[config.mk]
export PLATFORM = ihp-sg13g2
export DESIGN_NAME = icache
export DESIGN_NICKNAME = d
export VERILOG_FILES = /design/src/rtl/icache.sv
export SDC_FILE = /design/constraint.sdc
export NUM_CORES = 1
export LEC_CHECK = 0
export BUFFER_PORTS_ARGS = -buffer_cell sg13g2_buf_4
export CORE_MARGIN = 24
export CORE_UTILIZATION = 59
export DETAILED_ROUTE_END_ITERATION = 8
export PLACE_DENSITY = 0.78
export SLEW_MARGIN = 20
export SYNTH_ARGS = -nofsm -noshare
export SYNTH_HDL_FRONTEND = slang
export SYNTH_SLANG_ARGS = --single-unit
[constraint.sdc]
create_clock -name CLK -period 5.7 [get_ports CLK]
set_input_delay 0.855 -clock CLK [delete_from_list [all_inputs] [get_ports CLK]]
set_output_delay 0.855 -clock CLK [all_outputs]
set_load 0.01 [all_outputs]
[src/rtl/icache.sv]
// Direct-mapped, read-only instruction cache, one 32-bit word per line.
// Hits are served combinationally in IDLE; a miss runs a two-state fetch
// that fills the line from memory and then lets the lookup hit.
module icache #(
  parameter int unsigned SETS = 16
) (
  input  logic        CLK,
  input  logic        nRST,
  input  logic        imemREN,
  input  logic [31:0] imemaddr,
  output logic        ihit,
  output logic [31:0] imemload,
  output logic        iREN,
  output logic [31:0] iaddr,
  input  logic        iwait,
  input  logic [31:0] iload,
  output logic [31:0] miss_cnt
);

  localparam int unsigned IDX = $clog2(SETS);
  localparam int unsigned TAG = 30 - IDX;

  typedef enum logic {IDLE, FETCH} state_t;

  state_t            state;
  logic [31:0]       maddr;
  logic [SETS-1:0]   valid;
  logic [TAG-1:0]    tag_arr  [SETS];
  logic [31:0]       data_arr [SETS];

  logic [IDX-1:0]    req_idx;
  logic [TAG-1:0]    req_tag;
  logic [IDX-1:0]    fill_idx;
  logic              hit;
  logic              fill;
  logic              unused_addr_bits;

  assign req_idx  = imemaddr[IDX+1:2];
  assign req_tag  = imemaddr[31:IDX+2];
  assign fill_idx = maddr[IDX+1:2];
  assign fill     = (state == FETCH) && !iwait;
  assign iaddr    = maddr;

  // byte-offset bits of the fetch address never select anything
  assign unused_addr_bits = ^imemaddr[1:0];

  // Lookup: hit only reported while idle, so the fill cycle never bypasses iload
  always_comb begin
    hit      = imemREN && valid[req_idx] && (tag_arr[req_idx] == req_tag);
    ihit     = hit && (state == IDLE);
    imemload = ihit ? data_arr[req_idx] : 32'h0;
  end

  // Miss FSM: latch miss address, hold iREN through FETCH, set valid on fill
  always_ff @(posedge CLK or negedge nRST) begin
    if (!nRST) begin
      state    <= IDLE;
      maddr    <= '0;
      miss_cnt <= '0;
      valid    <= '0;
      iREN     <= 1'b0;
    end else begin
      case (state)
        IDLE: begin
          if (imemREN && !hit) begin
            maddr    <= {imemaddr[31:2], 2'b00};
            miss_cnt <= miss_cnt + 32'd1;
            iREN     <= 1'b1;
            state    <= FETCH;
          end
        end
        FETCH: begin
          if (!iwait) begin
            valid[fill_idx] <= 1'b1;
            iREN            <= 1'b0;
            state           <= IDLE;
          end
        end
        default: begin
          iREN  <= 1'b0;
          state <= IDLE;
        end
      endcase
    end
  end

  // Tag/data arrays: no reset needed, validity is tracked by the valid bits
  always_ff @(posedge CLK) begin
    if (fill) begin
      tag_arr[fill_idx]  <= maddr[31:IDX+2];
      data_arr[fill_idx] <= iload;
    end
  end

endmodule
Word-level counts from Yosys, hierarchy flattened
Memory sizes are Yosys's and may differ from the RTL's.
Cells that the tools add are included.
{"block": "classes", "n_addsub": 1, "n_lt_le_gt_ge": 3, "n_eq_ne": 3, "muxes": 13, "bitwise_logic": 3, "reduce_logical": 11}
{"cell": "adder 32 x 1 -> 32 bit, second input constant", "n": 1}
{"cell": "two-way mux 32 bit", "n": 1}
{"cell": "== test 26 bit", "n": 1}
{"cell": "OR 16 bit", "n": 1}
{"cell": "< comparator 4 x 5 -> 1 bit, second input constant", "n": 2}
{"cell": "two-way mux 1 bit", "n": 8}
{"cell": "logical AND 1 bit", "n": 6}
{"cell": "AND reduction 2 bit", "n": 3}
{"cell": "binary-select mux 1 bit (select 4 bit)", "n": 1}
{"cell": "demux 1 bit (select 4 bit)", "n": 1}
{"cell": ">= comparator 4 x 1 -> 1 bit, second input constant", "n": 1}
{"cell": "case mux 1 bit (2 select lines)", "n": 2}
{"cell": "logical NOT 1 bit", "n": 2}
{"cell": "inequality test 2 x 1 -> 1 bit, second input constant", "n": 1}
{"cell": "inequality test 2 bit, second input constant", "n": 1}
{"cell": "inverter 1 bit", "n": 2}
{"block": "totals", "register_bits": 80, "ramBits": 928, "out_inout_bits": 98, "word_cells": 41, "n_memories": 2}
{"name": "data_arr", "depth": 16, "width": 32, "read_ports": 1, "rd_clocked_by_memory_dff": 0, "wr": 1, "line": "29", "source": "logic [31:0] data_arr [SETS];"}
{"name": "tag_arr", "depth": 16, "width": 26, "read_ports": 1, "rd_clocked_by_memory_dff": 0, "wr": 1, "line": "28", "source": "logic [TAG-1:0] tag_arr [SETS];"}

Depth between registers and ports, before layout
Gate-level depths: netlist of run 1.
{"block": "logic_depth", "ltp_word": 8, "depth_mapped": 14}

Least setup slack after synthesis of run 1
OpenSTA, ideal clock, no wires.
{"block": "synth_path", "kind": "input-to-output", "startpoint": "in imemaddr[4]", "endpoint": "out imemload[23]", "arrival_time_ps": 2354, "required_ps": 4845, "path_slack_ps": 2491, "path_stages": 8, "path_buffers": 5, "path_cell_list": "buf_8 -> buf_4 -> buf_2 -> buf_2 -> buf_1 -> mux4_1 -> mux4_1 -> nor2b_1"}
{"block": "synth_between", "elab_chain_cells": 6, "word_cells_on_any_way": 9}
{"element": "start, declared", "line": "10", "source": "input logic [31:0] imemaddr,"}
{"element": "parallel branches: the longest is 5 deep, another holds memory (16 x 26 bit)"}
{"element": "two-way mux 32 bit (*)", "line": "51", "source": "imemload = ihit ? data_arr[req_idx] : 32'h0;"}
{"element": "end, declared", "line": "12", "source": "output logic [31:0] imemload,"}
Every way passes the cells marked *. The select of a mux whose other input is x is not followed.

Worst setup path in the final report of run 1
{"block": "layout_path", "startpoint": "in imemaddr[2]", "endpoint": "out imemload[7]"}
Same word-level chain as after synthesis.

==> impl_metrics.env, run 1 <==
export IMPL_fin_crit_sh=0.825
export IMPL_synthDistinctLibCells=37
export IMPL_drcViolationCount=0
export IMPL_finalCriticalPeriod_ns=4.70
export IMPL_vias=25500
export IMPL_place_hpwl_mm=110
export IMPL_status="finished, violations left"
export IMPL_violations="max-fanout violations"
export IMPL_relSlewSlack=0.446
export IMPL_netlist_area_leader_share=0.589
export IMPL_netlist_top_cells_area="dfrbpq_1, mux2_1, mux4_1"
export IMPL_clock_sinks=1008
export IMPL_drive_gt1_frac=0.0847
export IMPL_grt_ovfl_total=0
export IMPL_worstMarginPinSlew_ns=1.39
export IMPL_cp_max_fo=8
export IMPL_area_delta_synth_final_pct=20.4
export IMPL_drt_iter0_drc=1025
export IMPL_cts_made_buffers=175
export IMPL_grt_pass1_wl_mm=223
export IMPL_arrival_ns=3.85
export IMPL_cts_root_buf="buf_16"
export IMPL_yosysTopAreaCell="dfrbpq_1"
export IMPL_fillCellCount=5427
export IMPL_clk_insertion_delay_late_ns=0.40
export IMPL_syn_instance_count=2923
export IMPL_yosysMostFrequentCell="dfrbpq_1"
export IMPL_critPathLaunchType="primary input"
export IMPL_endpoint_kind="output pin"
export IMPL_synth_common_cells="dfrbpq_1, mux2_1, buf_1, mux4_1, nor2b_1"
export IMPL_multi_input_area_um2=31300
export IMPL_grtUsagemetal3=0.173
export IMPL_use_metal2=0.252
export IMPL_slew_viol_final=0
export IMPL_vias_per_cell=5.98
export IMPL_path_class="primary input to output pin"
export IMPL_synth_warnings=1
export IMPL_fin_nets=4331
export IMPL_cts_repair_resized=0
export IMPL_min_path_type="register to register"
export IMPL_fin_worst_skew_ns=0.00852
export IMPL_avgRoutedWirePerCell_um=34.9
export IMPL_power_density_nw_per_um2=248
export IMPL_setup_violations_final=0
export IMPL_die_area_um2=181000
export IMPL_io_pins=166
export IMPL_hold_path_depth=1
export IMPL_ir_worst_vdd_mv=5.54
export IMPL_grt_max_degree=17
export IMPL_initial_core_util=0.595
export IMPL_report_final_hold_viol_count=0
export IMPL_avgSynthCellArea_um2=28.7
export IMPL_seqCellArea_um2=49400
export IMPL_fanout_violations=1
export IMPL_place_gp_congestion=0.484
export IMPL_dr_pass1_iters=4
export IMPL_die_y_um=425
export IMPL_port_buffers=161
export IMPL_leakagePower_nw=3320
export IMPL_cts_tree="built"
export IMPL_drt_total_wl_mm=149
export IMPL_grt_busiest_layer="Metal2"
export IMPL_seq_area_frac_synth=0.589
export IMPL_ant_nets=0
export IMPL_mappedNetlistArea_um2=83800
export IMPL_postCtsHoldBufs=0
export IMPL_antenna_found_initial=0
export IMPL_antenna_cells=0
export IMPL_place_area_um2=92900
export IMPL_tns_ns=0
export IMPL_grt_pass1_vias=28200
export IMPL_die_w_um=425
export IMPL_timing_fmax_mhz=213
export IMPL_postLayoutCellArea_um2=101000
export IMPL_cts_setup_buffers=0
export IMPL_clk_pin_slew_ns=0.02
export IMPL_grtUsageTotal=0.105
export IMPL_clockBufferDepth=4
export IMPL_ys_seq_elements=1008
export IMPL_ys_dominant_reg_cell="dfrbpq_1"
export IMPL_drv_cap=0
export IMPL_num_rows=99
export IMPL_cts_max_level=5
export IMPL_cp_required_ns=4.85
export IMPL_reg2reg_depth=7
export IMPL_core_area_um2=141000
export IMPL_tap_cells=0
export IMPL_rsz0062_at_grt="false"
export IMPL_grt_use_metal4=0.000913
-- kinds of logic (layout without fill, tap and decap cells) --
kind of cell           count (synthesis)  count (layout)  share of synthesized area
multiplexers                        1265            1265                      0.337
flip-flops                          1008            1008                      0.589
buffers and inverters                349             761                     0.0369
AND/OR/NAND/NOR                      202             202                     0.0219
XOR/XNOR                              63              63                     0.0109
AO/OA/AOI/OAI                         34              34                    0.00443
other                                  2             930                   0.000173
-- layout by cell type (no fill, tap or decap), types with 2 or more instances in the layout --
cell | synthesis | routed
buf_4 | 20 | 161
nor2b_1 | 44 | 44
and2_1 | 10 | 10
nor2_1 | 30 | 30
xnor2_1 | 42 | 42
buf_2 | 21 | 17
nor4_2 | 2 | 2
nor4_1 | 8 | 8
buf_1 | 264 | 385
xor2_1 | 21 | 21
a21o_1 | 2 | 2
and3_1 | 3 | 3
mux2_1 | 1001 | 1001
buf_16 | 1 | 177
tiehi | 1 | 928
nand3_1 | 16 | 16
nand4_1 | 7 | 7
nand2_1 | 26 | 26
nand2b_1 | 11 | 11
nor3_1 | 20 | 20
a21oi_1 | 5 | 5
a221oi_1 | 5 | 5
a22oi_1 | 16 | 16
mux4_1 | 264 | 264
dfrbpq_1 | 1008 | 1008
or2_1 | 16 | 16
o21ai_1 | 6 | 6
tielo | 1 | 2
nand3b_1 | 4 | 4
inv_1 | 19 | 19
-- metal layers --
layer | wire [µm] | vias to the layer above
Metal1 | - | 13500
Metal2 | 79800 | 11700
Metal3 | 67300 | 247
Metal4 | 1870 | 4
Metal5 | 14 | -
-- area by class of cell --
type | count | area share
multi-input cells | 1564 | 0.311
repair buffers | 564 | 0.0526
tie cells | 930 | 0.0669
inverters | 20 | 0.00110
clock buffers | 177 | 0.0796
flip-flops and latches | 1008 | 0.489
-- state kept, by name, summed over array words and instances, names as in the netlist --
signal	count
iREN	1
data_arr	512
valid	16
iaddr	30
tag_arr	416
miss_cnt	32
state	1
-- power by group --
part,internal (mW),total [mW],switching (mW)
Combinational,2.44,3.57,1.13
Clock,4.52,6.67,2.15
Sequential,13.7,14.8,1.06
Total,20.7,25.0,4.35
-- through the flow --
stage / util / setup WS [ns] / total power, mW / instances / hold WS [ns]
2_1_floorplan: - / 2.49 / 17.3 / 3851 / 0.281
3_3_place_gp: 0.659 / 0.951 / 18.2 / 4086 / 0.274
3_5_place_dp: 0.659 / 0.944 / 18.4 / 4086 / 0.279
4_1_cts: 0.716 / 0.932 / 25.1 / 4263 / 0.282
5_1_grt: 0.716 / 0.716 / 25.8 / 4263 / 0.292
6_report: 0.716 / 0.996 / 25.0 / 4263 / 0.277
-- final timing paths --
kind / from / end / slack, ns
min in group asynchronous: nRST / miss_cnt[12] / 0.68
worst max register to register: state / tag_arr[0][8] / 2.75
worst min-delay path: miss_cnt[31] / miss_cnt[31] / 0.28
worst min register to register: miss_cnt[31] / miss_cnt[31] / 0.28
worst max-delay path: imemaddr[2] / imemload[7] / 1.0
max in group asynchronous: nRST / valid[15] / 3.98
-- critical path: stages --
cell	delay (ns)
buf_4	0.10
buf_1	0.24
buf_2	0.26
buf_1	0.29
mux4_1	0.30
mux2_1	0.12
mux2_1	0.16
xor2_1	0.14
a221oi_1	0.11
nand4_1	0.23
or3_1	0.40
buf_2	0.22
buf_1	0.19
nor2b_1	0.11
buf_4	0.12
Note: power is estimated with default switching activity, not from simulation.
==> inputs of run 2 (changes only) <==
--- a/config.mk
+++ b/config.mk
@@ -7,9 +7,9 @@
 export LEC_CHECK = 0
 export BUFFER_PORTS_ARGS = -buffer_cell sg13g2_buf_4
 export CORE_MARGIN = 24
-export CORE_UTILIZATION = 59
+export CORE_UTILIZATION = 55
 export DETAILED_ROUTE_END_ITERATION = 8
-export PLACE_DENSITY = 0.78
+export PLACE_DENSITY = 0.76
 export SLEW_MARGIN = 20
 export SYNTH_ARGS = -nofsm -noshare
 export SYNTH_HDL_FRONTEND = slang
==> constraint.sdc (replaced) <==
create_clock -name CLK -period 3.79 [get_ports CLK]
set_input_delay 0.5685 -clock CLK [delete_from_list [all_inputs] [get_ports CLK]]
set_output_delay 0.5685 -clock CLK [all_outputs]
set_load 0.01 [all_outputs]
==> impl_metrics.env, run 2 (same netlist as run 1, synthesis figures left out) <==
export IMPL_grt_pass1_vias=28400
export IMPL_vias_per_cell=5.98
export IMPL_ir_worst_vdd_mv=7.34
export IMPL_r2r_end="data_arr[15][25]"
export IMPL_drt_iter0_drc=934
export IMPL_arrival_ns=3.03
export IMPL_power_frac_clock=0.268
export IMPL_grt_pass1_wl_mm=225
export IMPL_clk_pin_slew_ns=0.02
export IMPL_avgRoutedWirePerCell_um=35.3
export IMPL_leakagePower_nw=3890
export IMPL_clockBufferDepth=4
export IMPL_post_route_util=0.673
export IMPL_fanout_violations=1
export IMPL_clk_insertion_delay_late_ns=0.40
export IMPL_initial_core_util=0.557
export IMPL_crit_path_end="imemload[22]"
export IMPL_drive_gt1_frac=0.0950
export IMPL_slew_viol_final=0
export IMPL_cp_required_ns=3.22
export IMPL_drt_total_wl_mm=151
export IMPL_grt_ovfl_total=0
export IMPL_p_comb_frac=0.143
export IMPL_post_place_cells=4105
export IMPL_antenna_cells=0
export IMPL_fin_nets=4351
export IMPL_place_gp_congestion=0.488
export IMPL_die_w_um=438
export IMPL_cts_made_buffers=176
export IMPL_endpoint_kind="output pin"
export IMPL_reg2reg_from="state"
export IMPL_violations="max-fanout violations"
export IMPL_regMostFlops="data_arr"
export IMPL_reg2reg_depth=6
export IMPL_cts_setup_buffers=0
export IMPL_finalCriticalPeriod_ns=3.60
export IMPL_crit_start="imemaddr[2]"
export IMPL_place_hpwl_mm=112
export IMPL_core_area_um2=150000
export IMPL_cts_tree="built"
export IMPL_worstMarginPinSlew_ns=0.853
export IMPL_status="finished, violations left"
export IMPL_postCtsHoldBufs=0
export IMPL_area_delta_synth_final_pct=20.9
export IMPL_tap_cells=0
export IMPL_cts_repair_resized=0
export IMPL_critPathLaunchType="primary input"
export IMPL_clock_sinks=1008
export IMPL_tns_ns=0
export IMPL_final_common_cell="dfrbpq_1"
export IMPL_fin_crit_sh=0.949
export IMPL_ant_nets=0
export IMPL_min_path_type="register to register"
export IMPL_hold_path_depth=1
export IMPL_antenna_found_initial=0
export IMPL_largest_reg_flops=512
export IMPL_p_int_mw=31.1
export IMPL_report_final_hold_viol_count=0
export IMPL_die_y_um=438
export IMPL_fin_worst_skew_ns=0.00665
export IMPL_setup_violations_final=0
export IMPL_final_cell_mix="dfrbpq_1, mux2_1, tiehi"
export IMPL_power_density_nw_per_um2=372
export IMPL_die_area_um2=192000
export IMPL_num_rows=102
export IMPL_sw_frac_of_total=0.174
export IMPL_drv_cap=0
export IMPL_stdcell_count=4285
export IMPL_grt_max_degree=17
export IMPL_largestRegisters="data_arr: 512 flops, tag_arr: 416 flops, miss_cnt: 32 flops"
export IMPL_cts_root_buf="buf_16"
export IMPL_drcViolationCount=0
export IMPL_cp_max_fo=8
export IMPL_cts_max_level=5
export IMPL_grtUsageTotal=0.101
export IMPL_timing_fmax_mhz=278
export IMPL_rrSetupSlack_ns=1.35
export IMPL_seq_power_share=0.590
export IMPL_rsz0062_at_grt="false"
export IMPL_dr_pass1_iters=5
export IMPL_io_pins=166
export IMPL_p_sw_mw=6.56
export IMPL_port_buffers=161
export IMPL_vias=25600
export IMPL_path_class="primary input to output pin"
export IMPL_relSlewSlack=0.660
==> run 2: cell types whose count changed in the layout (fill, tap and decap cells not counted), sizes merged <==
cell  delta
buf     +20
inv      +2
==> run 2: final cells by class <==
| class | instances | area, µm² |
|---|---|---|
| sequential | 1008 | 49400 |
| multi-input combinational | 1564 | 31300 |
| clock buffer | 178 | 8070 |
| clock inverter | 2 | 10.9 |
| inverter | 20 | 111 |
| timing repair buffer | 583 | 5660 |
| fill | 6221 | 49100 |
| tie | 930 | 6750 |
==> run 2: through the flow <==
stage	worst slack (ns)	total power, mW	hold slack, ns	instance area (µm²)
3_3_place_gp	0.229	27.4	0.270	93200
4_1_cts	0.181	37.7	0.282	101000
5_1_grt	0.0144	38.9	0.292	101000
3_5_place_dp	0.201	27.6	0.275	93200
2_1_floorplan	1.15	26.1	0.281	90600
6_report	0.193	37.7	0.277	101000
==> run 2: worst min-delay path by stage <==
| stage | startpoint | to | slack [ns] |
|---|---|---|---|
| finish | miss_cnt[31] | miss_cnt[31] | 0.28 |
| CTS | iaddr[3] | iaddr[3] | 0.28 |
| detailed placement | iaddr[3] | iaddr[3] | 0.28 |
| floorplan | state | state | 0.28 |
| global route | iload[28] | data_arr[9][28] | 0.29 |
| global placement | miss_cnt[31] | miss_cnt[31] | 0.27 |
==> run 2: power groups by stage <==
stage | Combinational, mW | Sequential [mW] | Clock, mW
after floorplan | 4.41 | 21.7 | 0
after global placement | 5.19 | 22.2 | 0
after detailed placement | 5.30 | 22.3 | 0
after CTS | 5.38 | 22.2 | 10.1
after global routing | 5.81 | 22.6 | 10.5
final | 5.37 | 22.2 | 10.1
==> run 2: critical path, stage by stage <==
cell,delay [ns]
buf_4,0.11
buf_1,0.29
mux4_1,0.31
a22oi_1,0.09
nand2_1,0.08
xor2_1,0.11
nor4_1,0.36
nand4_1,0.27
or3_1,0.26
buf_1,0.17
buf_1,0.19
nor2b_1,0.10
buf_4,0.12
==> run 2: routing by layer <==
layer | up-vias | GRT usage | wire (µm)
Metal5 | - | 0 | 66
Metal1 | 13600 | - | -
Metal3 | 180 | 0.171 | 69400
Metal2 | 11900 | 0.238 | 80700
Metal4 | 6 | 0.000304 | 1010
